==> src/rtl/lfsr_pkg.sv <==
// lfsr_pkg: default Galois taps/seeds per width and the shared step function
package lfsr_pkg;
  localparam logic [3:0]  TAPS4  = 4'hC;
  localparam logic [3:0]  SEED4  = 4'h1;
  localparam logic [7:0]  TAPS8  = 8'hB8;
  localparam logic [7:0]  SEED8  = 8'h01;
  localparam logic [15:0] TAPS16 = 16'hB400;
  localparam logic [15:0] SEED16 = 16'hACE1;
  localparam logic [31:0] TAPS32 = 32'h8020_0003;
  localparam logic [31:0] SEED32 = 32'h0000_0001;
  function automatic logic [31:0] lfsr_step(input logic [31:0] state, input logic [31:0] taps);
    return (state >> 1) ^ (state[0] ? taps : 32'd0);
  endfunction
endpackage

==> src/rtl/lfsr_core.sv <==
// lfsr_core: Galois LFSR state register with step and zero-protected seed load
module lfsr_core
  import lfsr_pkg::*;
#(
  parameter int               WIDTH = 16,
  parameter logic [WIDTH-1:0] TAPS  = TAPS16,
  parameter logic [WIDTH-1:0] SEED  = SEED16
) (
  input  logic             clk,
  input  logic             rst,
  input  logic             step,
  input  logic             load,
  input  logic [WIDTH-1:0] load_val,
  output logic [WIDTH-1:0] q,
  output logic [WIDTH-1:0] q_next,
  output logic [WIDTH-1:0] seed_val,
  output logic             load_err
);
  assign q_next   = WIDTH'(lfsr_step(32'(q), 32'(TAPS)));
  assign seed_val = (load_val == '0) ? SEED : load_val;
  // load has priority over step; a zero seed would lock the LFSR so SEED replaces it
  always_ff @(posedge clk or posedge rst)
    if (rst) begin
      q        <= SEED;
      load_err <= 1'b0;
    end else begin
      load_err <= load && load_val == '0;
      if (load) q <= seed_val;
      else if (step) q <= q_next;
    end
endmodule

==> src/rtl/lfsr_stream_gen.sv <==
// lfsr_stream_gen: LFSR bit stream packed into valid/ready words with period measurement
module lfsr_stream_gen
  import lfsr_pkg::*;
#(
  parameter int               WIDTH    = 16,
  parameter logic [WIDTH-1:0] TAPS     = TAPS16,
  parameter logic [WIDTH-1:0] SEED     = SEED16,
  parameter int               OUT_BITS = 8
) (
  input  logic                CLK,
  input  logic                RESET,
  input  logic                en,
  input  logic                load,
  input  logic [WIDTH-1:0]    load_val,
  output logic [WIDTH-1:0]    Q,
  output logic                bit_out,
  output logic [OUT_BITS-1:0] word,
  output logic                word_valid,
  input  logic                word_ready,
  output logic                wrap,
  output logic [WIDTH-1:0]    period,
  output logic                load_err
);
  localparam int            BW   = OUT_BITS > 1 ? $clog2(OUT_BITS) : 1;
  localparam logic [BW-1:0] LAST = BW'(OUT_BITS - 1);
  logic [WIDTH-1:0]    q_next, seed_val, start_seed, step_cnt;
  logic [OUT_BITS-1:0] collector, col_next;
  logic [BW-1:0]       bit_idx;
  logic                last, stall, step;
  assign last    = bit_idx == LAST;
  assign stall   = last & word_valid & ~word_ready;
  assign step    = en & ~load & ~stall;
  assign bit_out = Q[0];
  lfsr_core #(.WIDTH(WIDTH), .TAPS(TAPS), .SEED(SEED)) u_core (
    .clk(CLK), .rst(RESET), .step(step), .load(load), .load_val(load_val),
    .q(Q), .q_next(q_next), .seed_val(seed_val), .load_err(load_err)
  );
  // collector with the current emitted bit merged in; becomes the word on the last bit
  always_comb begin
    col_next          = collector;
    col_next[bit_idx] = Q[0];
  end
  // packer and output handshake; a pending word survives loads
  always_ff @(posedge CLK or posedge RESET)
    if (RESET) begin
      collector  <= '0;
      bit_idx    <= '0;
      word       <= '0;
      word_valid <= 1'b0;
    end else begin
      if (load) bit_idx <= '0;
      else if (step) begin
        collector <= col_next;
        bit_idx   <= last ? '0 : bit_idx + 1'b1;
      end
      if (step && last) begin
        word       <= col_next;
        word_valid <= 1'b1;
      end else if (word_valid && word_ready) word_valid <= 1'b0;
    end
  // period tracker: counts steps until the state returns to the seed it started from
  always_ff @(posedge CLK or posedge RESET)
    if (RESET) begin
      start_seed <= SEED;
      step_cnt   <= '0;
      wrap       <= 1'b0;
      period     <= '0;
    end else begin
      wrap <= step && q_next == start_seed;
      if (load) begin
        start_seed <= seed_val;
        step_cnt   <= '0;
      end else if (step && q_next == start_seed) begin
        period   <= step_cnt + 1'b1;
        step_cnt <= '0;
      end else if (step) step_cnt <= step_cnt + 1'b1;
    end
endmodule

==> config.mk <==
export PLATFORM = ihp-sg13g2
export DESIGN_NAME = lfsr_stream_gen
export DESIGN_NICKNAME = d
export VERILOG_FILES = /design/src/rtl/lfsr_pkg.sv /design/src/rtl/lfsr_core.sv /design/src/rtl/lfsr_stream_gen.sv
export SDC_FILE = /design/constraint.sdc
export NUM_CORES = 1
export LEC_CHECK = 0
export ABC_AREA = 1
export BUFFER_PORTS_ARGS = -buffer_cell sg13g2_buf_2
export CAP_MARGIN = 20
export CORE_ASPECT_RATIO = 0.5
export CORE_UTILIZATION = 45
export DETAILED_ROUTE_END_ITERATION = 12
export PLACE_DENSITY = 0.64
export SLEW_MARGIN = 15
export SYNTH_ARGS = -nofsm -noshare
export SYNTH_HDL_FRONTEND = slang
export SYNTH_SLANG_ARGS = --single-unit
==> constraint.sdc <==
create_clock -name CLK -period 2.2 [get_ports CLK]
set_input_delay 0.22 -clock CLK [delete_from_list [all_inputs] [get_ports CLK]]
set_output_delay 0.22 -clock CLK [all_outputs]
set_load 0.02 [all_outputs]
==> reports/metrics.sh, run 1 <==
OUTCOME='finished, violations left'
FAILED_CHECKS='max-fanout violations'
FP.DIEAREA_MM2=0.0269
DRT_WL_TOTAL_UM=14000
ROUTABILITYCONGESTION=0.486
SETUP_TOTAL_NEGATIVE_SLACK_NS=0
YOSYS.CELL_TYPES.COUNT=28
YOSYSSEQAREASHARE_PCT=57.0
MAIN_COMBINATIONAL_CELL_FAMILY_BY_AREA_AFTER_SYNTHESIS='simple AND/OR/NAND/NOR gates'
FIRST_PASS_ITERS=4
ANTENNA_CELLS=0
PIN_COUNT=65
DP_WORST_SETUP_SLACK_NS=0.478
WORST_PIN_SLEW_NS=0.300
TIMING.HOLD.WORST.START='word_ready'
CTS_HOLD_REPAIR.BUFFERS=0
DR_TOTAL_VIAS=3158
NUMBER_OF_BUFFERS_ON_THE_LONGEST_CLOCK_PATH=2
FINAL_LAYOUT_SIZE_SUFFIX_GT1_SHARE_PCT=16.8
CORE_AREA_MM2=0.0156
INITIAL_CORE_UTIL_PCT=46.8
ROUTED-WL-METAL4_UM=153
DIE_WIDTH_UM=215
CTS-BUFFERS-INSERTED=17
WORSTSKEWPAIRLATENCY_NS=0.30
GRT_FIRST_PASS_WIRELENGTH_UM=22300
CTS-ROOT-BUF='sg13g2_buf_8'
DRV_FANOUT=1
AREA_FRACTION_IN_AND_OR_NAND_AND_NOR_CELLS_AFTER_SYNTHESIS_PCT=14.2
ROUTE.METAL3.WL_UM=6660
CTS_SINKS=85
SYNTH-SEQ-CELLS=85
SYNTH_XOR_AREA_SHARE_PCT=5.57
HOLDCRITPATHCLASS='primary input to flip-flop'
P_LEAK_uW=0.479
CP_STARTPOINT_KIND='flip-flop'
FLOW.AREA_GROWTH_FROM_SYNTHESIS_PCT=21.1
WORSTPATHREQUIRED_NS=2.38
MULTI_INPUT_COMB_AREA_MM2=0.00268
SYN_AVG_CELL_AREA_UM2=17.3
GRT_START_MAX_NET_PINS=17
FIRST_ITER_VIOLATIONS=174
TRITONCTS='built'
SYNTH_COMPOUND_GATE_AREA_SHARE_PCT=12.2
CRIT_PATH_END_KIND='flip-flop'
FIRST_GLOBAL_VIAS=3434
YOSYS_WARNINGS=1
P_TOTAL_uW=4300
RSZ_0062_RAISED_AFTER_GLOBAL_ROUTING='no'
POWER.DENSITY_CELL_AREA_mW_PER_MM2=487
SYNTH_MUX_AREA_SHARE_PCT=4.72
ROUTEDLENGTHMETAL2_UM=7190
WL_PER_CELL_UM=26.1
HOLD_VIOL=0
RR_ENDPOINT='period[15]'
WORST-SETUP-PATH-TYPE='flip-flop to flip-flop'
SEQUENTIAL_CELL_AREA_IN_THE_FINAL_LAYOUT_MM2=0.00416
HOLD_END='word_valid'
DRV_CAP=0
ANTENNA_FOUND_INITIAL=0
FINAL_NET_COUNT=549
FINAL-MAX-SLEW-VIOLATION-COUNT=0
WORST_IR_DROP_VDD_uV=6650
SWITCHING_POWER_uW=810
DRC_ERRORS=0
MAX_FREQ_MHz=582
FIN_SKEW_NS=0.00474
SHARE_CLK_OF_TOTAL_POWER_PCT=37.4
SETUP_WS_NS=0.483
PORT_BUFFERS=64
R2R_SLACK_NS=0.48
CRIT_ARRIVAL_NS=1.90
ROUTE.DETAILED.VIAS_PER_INST=5.88
ROW_COUNT=23
SEQ_POWER_SHARE_PCT=53.9
FLOORPLAN.DIE.HEIGHT_UM=125
FINALWORSTPATHREQUIREDPERIOD_NS=1.72
SYN_AREA_MM2=0.00730
PATH_MAX_FANOUT=5
TIMING.HOLD.WORST_PATH_DEPTH=2
TAPCELLCOUNT=0
POSTSYNTHCELLCOUNT=423
SLEW_HEADROOM_PCT=88.0
CTS.HTREE.LEVELS=4
GRT.OVERFLOW.TOTAL=0
FINAL-SETUP-VIOL-COUNT=0
CRIT-REG2REG-LAUNCH='step_cnt[0]'
P_INT_uW=3490
FILLCELLCOUNT=851
CTS_SETUP_BUFFERS=0
CLK_PIN_SLEW_NS=0.03
DESIGN_AREA_MM2=0.00884
ROUTE.ANTENNA.REMAINING_NETS=0
GROUTE.USAGE.OVERALL_PCT=7.36
ESTIMATED_WIRELENGTH_OF_THE_DETAIL_PLACED_DESIGN_UM=10700
PERIOD_SHARE_PCT=78.1
REG2REG_DEPTH=11
CTS_RESIZED=0
MAPPEDNETLISTNETS=444
POWER.SHARE.SWITCHING_PCT=18.8
PLACED_CELL_AREA_MM2=0.00803
COMBINATIONAL_FRACTION_OF_DESIGN_POWER_PCT=8.7
## layer usage
metal | part of all wire, % | vias to the layer above | GRT usage, %
Metal3 | 48 | 35 | 12.8
Metal4 | 1.1 | 0 | 0
Metal2 | 51 | 1426 | 17.0
Metal1 | - | 1697 | -
Metal5 | 0 | - | 0
## worst max-delay path: stages, from the launching register on
cell and delay, ns:
sg13g2_dfrbpq_1 0.23, sg13g2_nand2_2 0.09, sg13g2_nor3_2 0.16, sg13g2_nand4_1 0.25
sg13g2_nor3_2 0.20, sg13g2_nand4_1 0.27, sg13g2_nor2_2 0.13, sg13g2_nand3_1 0.09
sg13g2_nand2_1 0.05, sg13g2_nand2_2 0.05, sg13g2_nand2_1 0.04, sg13g2_nand2_1 0.04
## registers in the layout (all words and copies together) (netlist names)
register / cells
bit_idx: 3
word: 8
period: 16
collector: 7
wrap: 1
step_cnt: 16
u_core.load_err: 1
word_valid: 1
u_core.q: 16
start_seed: 16
## power by group through the flow
stage	Clock [µW]	Combinational [µW]	Sequential [µW]
after detailed placement	0	371	2330
after global routing	1700	424	2330
after floorplan	0	243	2330
after global placement	0	366	2330
final	1610	374	2320
after CTS	1630	376	2320
## layout make-up
cell class              count  share of cell area, %
flip-flops and latches     85                   47.1
multi-input cells         261                   30.3
repair buffers             99                   9.44
clock buffers              17                   8.48
inverters                  64                   4.00
clock inverters            11                  0.677
## cell usage after synthesis
cell type | instances | area share (%)
sg13g2_a21o_1 | 2 | 0.35
sg13g2_a21oi_1 | 6 | 0.75
sg13g2_a22oi_1 | 21 | 3.1
sg13g2_and2_1 | 1 | 0.12
sg13g2_and3_1 | 1 | 0.17
sg13g2_buf_1 | 10 | 0.99
sg13g2_buf_2 | 2 | 0.25
sg13g2_buf_4 | 1 | 0.20
sg13g2_dfrbpq_1 | 85 | 57
sg13g2_inv_1 | 63 | 4.7
sg13g2_inv_4 | 1 | 0.15
sg13g2_mux2_1 | 19 | 4.7
sg13g2_nand2_1 | 65 | 6.5
sg13g2_nand2_2 | 2 | 0.30
sg13g2_nand2b_1 | 3 | 0.37
sg13g2_nand3_1 | 11 | 1.4
sg13g2_nand3b_1 | 1 | 0.17
sg13g2_nand4_1 | 9 | 1.3
sg13g2_nor2_1 | 9 | 0.89
sg13g2_nor2_2 | 3 | 0.45
sg13g2_nor2b_1 | 4 | 0.50
sg13g2_nor3_1 | 3 | 0.37
sg13g2_nor3_2 | 3 | 0.67
sg13g2_nor4_1 | 3 | 0.45
sg13g2_o21ai_1 | 64 | 8.0
sg13g2_or4_1 | 3 | 0.60
sg13g2_xnor2_1 | 20 | 4.0
sg13g2_xor2_1 | 8 | 1.6
## how the worst max path moves through the flow
stage                     start  slack, ns  depth (start not counted)    endpoint
detailed placement  step_cnt[0]       0.48                         11  period[15]
global route        step_cnt[0]       0.25                         11  period[15]
finish              step_cnt[0]       0.48                         11  period[15]
floorplan                 RESET       0.30                          1  bit_idx[0]
CTS                 step_cnt[0]       0.47                         11  period[15]
global placement    step_cnt[0]       0.55                         10  period[15]
## metrics by stage
step | util (%) | hold slack, ns | cells
floorplan | - | 0.277 | 423
global placement | 51.5 | 0.277 | 509
detailed placement | 51.5 | 0.283 | 509
CTS | 56.6 | 0.0490 | 537
global route | 56.6 | 0.0478 | 537
finish | 56.6 | 0.0653 | 537
## cell usage in the layout (no fill, tap or decap)
cell	Yosys	routed
sg13g2_xnor2_1	20	20
sg13g2_nor3_1	3	3
sg13g2_a22oi_1	21	21
sg13g2_nor2_2	3	3
sg13g2_and3_1	1	1
sg13g2_o21ai_1	64	64
sg13g2_a21oi_1	6	6
sg13g2_nor3_2	3	3
sg13g2_a21o_1	2	2
sg13g2_buf_8	0	1
sg13g2_nand4_1	9	9
sg13g2_nand2_1	65	65
sg13g2_nand3_1	11	11
sg13g2_buf_16	0	16
sg13g2_nand2_2	2	2
sg13g2_nor2b_1	4	4
sg13g2_inv_1	63	74
sg13g2_and2_1	1	1
sg13g2_buf_1	10	35
sg13g2_nor4_1	3	3
sg13g2_nand3b_1	1	1
sg13g2_nand2b_1	3	3
sg13g2_xor2_1	8	8
sg13g2_or4_1	3	3
sg13g2_dfrbpq_1	85	85
sg13g2_inv_4	1	1
sg13g2_nor2_1	9	9
sg13g2_buf_2	2	64
sg13g2_mux2_1	19	19
## kinds of logic after synthesis
family | Yosys count
AND/OR/NAND/NOR | 121
AO/OA/AOI/OAI | 93
flip-flops | 85
buffers and inverters | 77
XOR/XNOR | 28
multiplexers | 19
Note: power is estimated with default switching activity, not from simulation.
==> inputs of run 2 (changes only) <==
==> constraint.sdc (replaced) <==
create_clock -name CLK -period 1.6 [get_ports CLK]
set_input_delay 0.16 -clock CLK [delete_from_list [all_inputs] [get_ports CLK]]
set_output_delay 0.16 -clock CLK [all_outputs]
set_load 0.02 [all_outputs]
==> run 2 against run 1 <==
Against the previous run:
- the run still ends with max-fanout violations unresolved
- combinational power is 38% higher
- sequential power is 38% higher
- first-iteration DRC count is 7.5% lower
- hold slack worse by 0.019 ns
- largest power group unchanged
- highest routed layer unchanged
==> reports/metrics.sh, run 2 (synthesized netlist as in run 1, its figures left out) <==
WORST_IR_DROP_VDD_uV=10600
SETUP_WS_NS=0.0842
FINAL-MAX-SLEW-VIOLATION-COUNT=0
MULTI_INPUT_COMB_AREA_MM2=0.00268
GRT_FIRST_PASS_WIRELENGTH_UM=22100
CP_STARTPOINT_KIND='flip-flop'
WL_PER_CELL_UM=25.3
WORSTSKEWPAIRLATENCY_NS=0.30
PATH_MAX_FANOUT=8
CTS_SINKS=85
WORSTPATHREQUIRED_NS=1.78
ROUTE.ANTENNA.REMAINING_NETS=0
MOSTFREQUENTLAYOUTCELLS='sg13g2_dfrbpq_1 (85), sg13g2_buf_2 (72), sg13g2_inv_1 (71)'
FINAL_CORE_UTIL_PCT=57.3
ROW_COUNT=23
GRT.OVERFLOW.TOTAL=0
NUMBER_OF_BUFFERS_ON_THE_LONGEST_CLOCK_PATH=2
CRIT_PATH_END_KIND='flip-flop'
P_TOTAL_uW=5910
HOLD_VIOL=0
FLOORPLAN.DIE.HEIGHT_UM=125
CRIT_ARRIVAL_NS=1.69
MOSTFREQUENTLAYOUTCELL='sg13g2_dfrbpq_1'
ANTENNA_FOUND_INITIAL=0
INITIAL_CORE_UTIL_PCT=46.8
MAX_FREQ_MHz=660
CLK_PIN_SLEW_NS=0.03
GROUTE.USAGE.OVERALL_PCT=7.16
DRV_FANOUT=1
CTS-ROOT-BUF='sg13g2_buf_8'
FINAL_NET_COUNT=558
WORST_PIN_SLEW_NS=0.283
FIN_SKEW_NS=0.00402
FIRST_GLOBAL_VIAS=3438
WORST-SETUP-PATH-TYPE='flip-flop to flip-flop'
HOLDCRITPATHCLASS='primary input to flip-flop'
PORT_BUFFERS=64
DR_TOTAL_VIAS=3207
SEQUENTIAL_CELL_AREA_IN_THE_FINAL_LAYOUT_MM2=0.00416
ESTIMATED_WIRELENGTH_OF_THE_DETAIL_PLACED_DESIGN_UM=10800
TRITONCTS='built'
DRC_ERRORS=0
POWER.DENSITY_CELL_AREA_mW_PER_MM2=660
OUTCOME='finished, violations left'
FINAL-SETUP-VIOL-COUNT=0
CTS.HTREE.LEVELS=4
FILLCELLCOUNT=856
SLEW_HEADROOM_PCT=88.7
FINALWORSTPATHREQUIREDPERIOD_NS=1.52
CORE_AREA_MM2=0.0156
ROUTE.DETAILED.VIAS_PER_INST=5.87
P_LEAK_uW=0.468
PERIOD_SHARE_PCT=94.7
FIRST_ITER_VIOLATIONS=161
FLOW.AREA_GROWTH_FROM_SYNTHESIS_PCT=22.6
TAPCELLCOUNT=0
DRV_CAP=0
DIE_WIDTH_UM=215
FIRST_PASS_ITERS=4
DP_WORST_SETUP_SLACK_NS=0.0751
CTS-BUFFERS-INSERTED=17
FAILED_CHECKS='max-fanout violations'
DRT_WL_TOTAL_UM=13800
GRT_START_MAX_NET_PINS=17
ANTENNA_CELLS=0
ROUTABILITYCONGESTION=0.498
FINAL_LAYOUT_SIZE_SUFFIX_GT1_SHARE_PCT=18.9
PIN_COUNT=65
FP.DIEAREA_MM2=0.0269
[run 2: cell count changes in the layout (fill, tap and decap cells not counted)]
| cell | before | now |
|---|---|---|
| sg13g2_buf_1 | 35 | 33 |
| sg13g2_buf_2 | 64 | 72 |
| sg13g2_buf_4 | 0 | 2 |
| sg13g2_dlygate4sd3_1 | 0 | 1 |
| sg13g2_inv_1 | 74 | 71 |
| sg13g2_inv_2 | 0 | 3 |
[run 2: layout make-up]
| class | count | area share (%) |
|---|---|---|
| clock buffers | 17 | 8.37 |
| clock inverters | 11 | 0.669 |
| inverters | 64 | 4.01 |
| multi-input cells | 261 | 29.9 |
| flip-flops and latches | 85 | 46.5 |
| repair buffers | 108 | 10.5 |
[run 2: through the flow]
| stage | cells | hold WS (ns) | TNS (ns) | area [µm²] |
|---|---|---|---|---|
| floorplan | 423 | 0.234 | 0 | 7300 |
| global placement | 514 | 0.276 | 0 | 8080 |
| detailed placement | 514 | 0.282 | 0 | 8080 |
| CTS | 543 | 0.0331 | 0 | 8910 |
| global route | 546 | 0.0356 | -0.0456 | 8950 |
| finish | 546 | 0.0460 | 0 | 8950 |
[run 2: critical path, stage by stage (launching register included)]
cell and delay, ns:
sg13g2_dfrbpq_1 0.26, sg13g2_xor2_1 0.19, sg13g2_nor2_1 0.07, sg13g2_inv_1 0.04
sg13g2_nand4_1 0.08, sg13g2_nor3_1 0.14, sg13g2_nand3_1 0.12, sg13g2_buf_4 0.11
sg13g2_buf_2 0.10, sg13g2_buf_2 0.13, sg13g2_mux2_1 0.14
[run 2: power breakdown]
| part | internal [µW] | switching, µW | total [µW] |
|---|---|---|---|
| clock network | 1520 | 692 | 2210 |
| logic | 202 | 313 | 515 |
| registers | 3090 | 98.3 | 3190 |
[run 2: final timing paths]
| check | depth (start not counted) | start | to | slack (ns) |
|---|---|---|---|---|
| worst max-delay path | 10 | u_core.q[0] | period[11] | 0.08 |
| worst min-delay path | 3 | load_val[2] | start_seed[2] | 0.05 |
| worst max register to register | 10 | u_core.q[0] | period[11] | 0.08 |
| worst min register to register | 2 | word[7] | word[7] | 0.29 |
| max in group asynchronous | 4 | RESET | collector[6] | 0.92 |
| min in group asynchronous | 2 | RESET | period[9] | 0.12 |
[run 2: per-layer routing]
metal	routed length (µm)	share of wire (%)	GRT usage, %	up-vias
Metal1	-	-	-	1717
Metal4	114	0.83	0	0
Metal5	0	0	0	-
Metal3	6590	48	12.6	38
Metal2	7080	51	16.3	1452
[run 2: repair_timing]
| item | in CTS | in global routing |
|---|---|---|
| endpoints found under the hold margin | 1 | 0 |
| endpoints found under the setup margin | 0 | 29 |
| hold buffers | 1 | 0 |
| gates resized for setup | 0 | 4 |
| setup buffers | 0 | 3 |
==> inputs of run 3 (changes only) <==
--- a/config.mk
+++ b/config.mk
@@ -11,7 +11,8 @@
 export CORE_ASPECT_RATIO = 0.5
 export CORE_UTILIZATION = 45
 export DETAILED_ROUTE_END_ITERATION = 12
-export PLACE_DENSITY = 0.64
+export PLACE_DENSITY_LB_ADDON = 0.15
+export SETUP_SLACK_MARGIN = 0.15
 export SLEW_MARGIN = 15
 export SYNTH_ARGS = -nofsm -noshare
 export SYNTH_HDL_FRONTEND = slang
==> run 3 against run 2 <==
Against the previous run:
- the run still ends with max-fanout violations unresolved
- clock power about the same
- via count up 0.87%
- worst setup slack better by 0.076 ns
- wire length up 4.0%
- sequential power about the same
- sequential cell count unchanged
- highest routed layer unchanged
==> reports/metrics.sh, run 3 (synthesized netlist as in run 1, its figures left out) <==
OUTCOME='finished, violations left'
FAILED_CHECKS='max-fanout violations'
HOLD_END='word_valid'
CRIT_ARRIVAL_NS=1.62
ROW_COUNT=23
CRIT-REG2REG-LAUNCH='u_core.q[0]'
REG2REG_DEPTH=9
PATH_CELLS='xor2_1 -> nor2_1 -> inv_1 -> nand4_1 -> nor3_2 -> nand3_1 -> buf_2 -> buf_2 -> mux2_1'
FIN_SKEW_NS=0.00546
FINAL_LAYOUT_SIZE_SUFFIX_GT1_SHARE_PCT=22.2
WORSTPATHREQUIRED_NS=1.78
CRITPATHBUFINV=3
DRV_CAP=0
CTS-ROOT-BUF='sg13g2_buf_8'
POWER.DENSITY_CELL_AREA_mW_PER_MM2=655
DRT_WL_TOTAL_UM=14300
CTS_SINKS=85
FP.DIEAREA_MM2=0.0269
ROUTEDLENGTHMETAL2_UM=7350
WL_PER_CELL_UM=25.9
PERIOD_SHARE_PCT=90.0
FINAL-MAX-SLEW-VIOLATION-COUNT=0
FILLCELLCOUNT=839
WORST_SETUP_PATH_STARTPOINT='u_core.q[0]'
WORSTSKEWPAIRLATENCY_NS=0.30
MULTI_INPUT_COMB_AREA_MM2=0.00271
MOSTFREQUENTLAYOUTCELL='sg13g2_dfrbpq_1'
CTS.HTREE.LEVELS=4
MAX_FREQ_MHz=695
FIRST_ITER_VIOLATIONS=122
FINALWORSTPATHREQUIREDPERIOD_NS=1.44
CTS-BUFFERS-INSERTED=17
CP_STARTPOINT_KIND='flip-flop'
TIMING.HOLD.WORST.START='word_ready'
GRT_START_MAX_NET_PINS=17
SEQUENTIAL_CELL_AREA_IN_THE_FINAL_LAYOUT_MM2=0.00418
FIRST_GLOBAL_VIAS=3425
CRIT_PATH_FREQUENT_CELL='sg13g2_buf_2'
ESTIMATED_WIRELENGTH_OF_THE_DETAIL_PLACED_DESIGN_UM=10900
GRT_FIRST_PASS_WIRELENGTH_UM=22300
FIRST_PASS_ITERS=4
HOLD_VIOL=0
FINAL-SETUP-VIOL-COUNT=0
P_LEAK_uW=0.464
TRITONCTS='built'
WORST-SETUP-PATH-TYPE='flip-flop to flip-flop'
CORE_AREA_MM2=0.0156
FINAL_NET_COUNT=567
ROUTE.DETAILED.VIAS_PER_INST=5.83
FLOORPLAN.DIE.HEIGHT_UM=125
CLK_PIN_SLEW_NS=0.03
MOSTFREQUENTLAYOUTCELLS='sg13g2_dfrbpq_1 (76), sg13g2_buf_2 (74), sg13g2_inv_1 (69)'
DRC_ERRORS=0
PIN_COUNT=65
ROUTED-WL-METAL4_UM=168
WORST_IR_DROP_VDD_uV=9760
RR_ENDPOINT='period[4]'
WORST_PIN_SLEW_NS=0.356
RSZ_0062_RAISED_AFTER_GLOBAL_ROUTING='yes'
DIE_WIDTH_UM=215
CP_SLOWEST_CELL='sg13g2_dfrbpq_2'
R2R_SLACK_NS=0.16
P_TOTAL_uW=5950
ROUTABILITYCONGESTION=0.514
HOLDCRITPATHCLASS='primary input to flip-flop'
PORT_BUFFERS=64
DRV_FANOUT=1
FLOW.AREA_GROWTH_FROM_SYNTHESIS_PCT=24.3
CPPEAKSTAGEDELAY_NS=0.23
GRT.OVERFLOW.TOTAL=0
PATH_MAX_FANOUT=8
SLEW_HEADROOM_PCT=85.8
ANTENNA_FOUND_INITIAL=0
CRIT_PATH_END_KIND='flip-flop'
PATH_DELAY_FAMILY='simple AND/OR/NAND/NOR gates'
NUMBER_OF_BUFFERS_ON_THE_LONGEST_CLOCK_PATH=2
GROUTE.USAGE.OVERALL_PCT=7.29
ROUTE.ANTENNA.REMAINING_NETS=0
TIMING.HOLD.WORST_PATH_DEPTH=2
ANTENNA_CELLS=0
DR_TOTAL_VIAS=3235
SETUP_TOTAL_NEGATIVE_SLACK_NS=0
TAPCELLCOUNT=0
INITIAL_CORE_UTIL_PCT=46.8
ROUTE.METAL3.WL_UM=6830
[run 3: through the flow]
| step | std cells | hold WS, ns | setup WS (ns) | instance area (µm²) | utilization [%] |
|---|---|---|---|---|---|
| finish | 555 | 0.0288 | 0.160 | 9080 | 58.2 |
| global route | 555 | 0.0289 | 0.0527 | 9080 | 58.2 |
| CTS | 547 | 0.0189 | 0.155 | 8960 | 57.4 |
| detailed placement | 519 | 0.281 | 0.0680 | 8130 | 52.1 |
| global placement | 519 | 0.280 | 0.149 | 8130 | 52.1 |
| floorplan | 423 | 0.234 | 0.133 | 7310 | - |
[run 3: area by class of cell]
class                   count  area share (%)
flip-flops and latches     85            46.0
multi-input cells         261            29.9
repair buffers            117            11.2
clock buffers              17            8.25
inverters                  64            4.00
clock inverters            11           0.659
[run 3: power breakdown]
part           internal (µW)  switching, µW
logic                    212            322
registers               3100           98.7
clock network           1520            700
total                   4830           1120
[run 3: metal layers]
layer | GRT usage [%] | vias up | share of wire, %
Metal4 | 0.0986 | 0 | 1.2
Metal3 | 12.7 | 32 | 48
Metal1 | - | 1733 | -
Metal2 | 16.7 | 1470 | 51
Metal5 | 0 | - | 0
[run 3: worst max path at each step]
stage | to | cells after the start
2_1_floorplan | period[15] | 10
3_3_place_gp | u_core.q[5] | 10
5_1_grt | period[9] | 9
4_1_cts | bit_idx[2] | 9
6_report | period[4] | 9
3_5_place_dp | period[14] | 10
[run 3: what timing repair did]
item,4_1_cts,5_1_grt
cloned,0,0
hold buffers,0,0
resized for setup,2,23
pin swaps,1,5
setup endpoints to repair,5,44
setup buffers,0,8
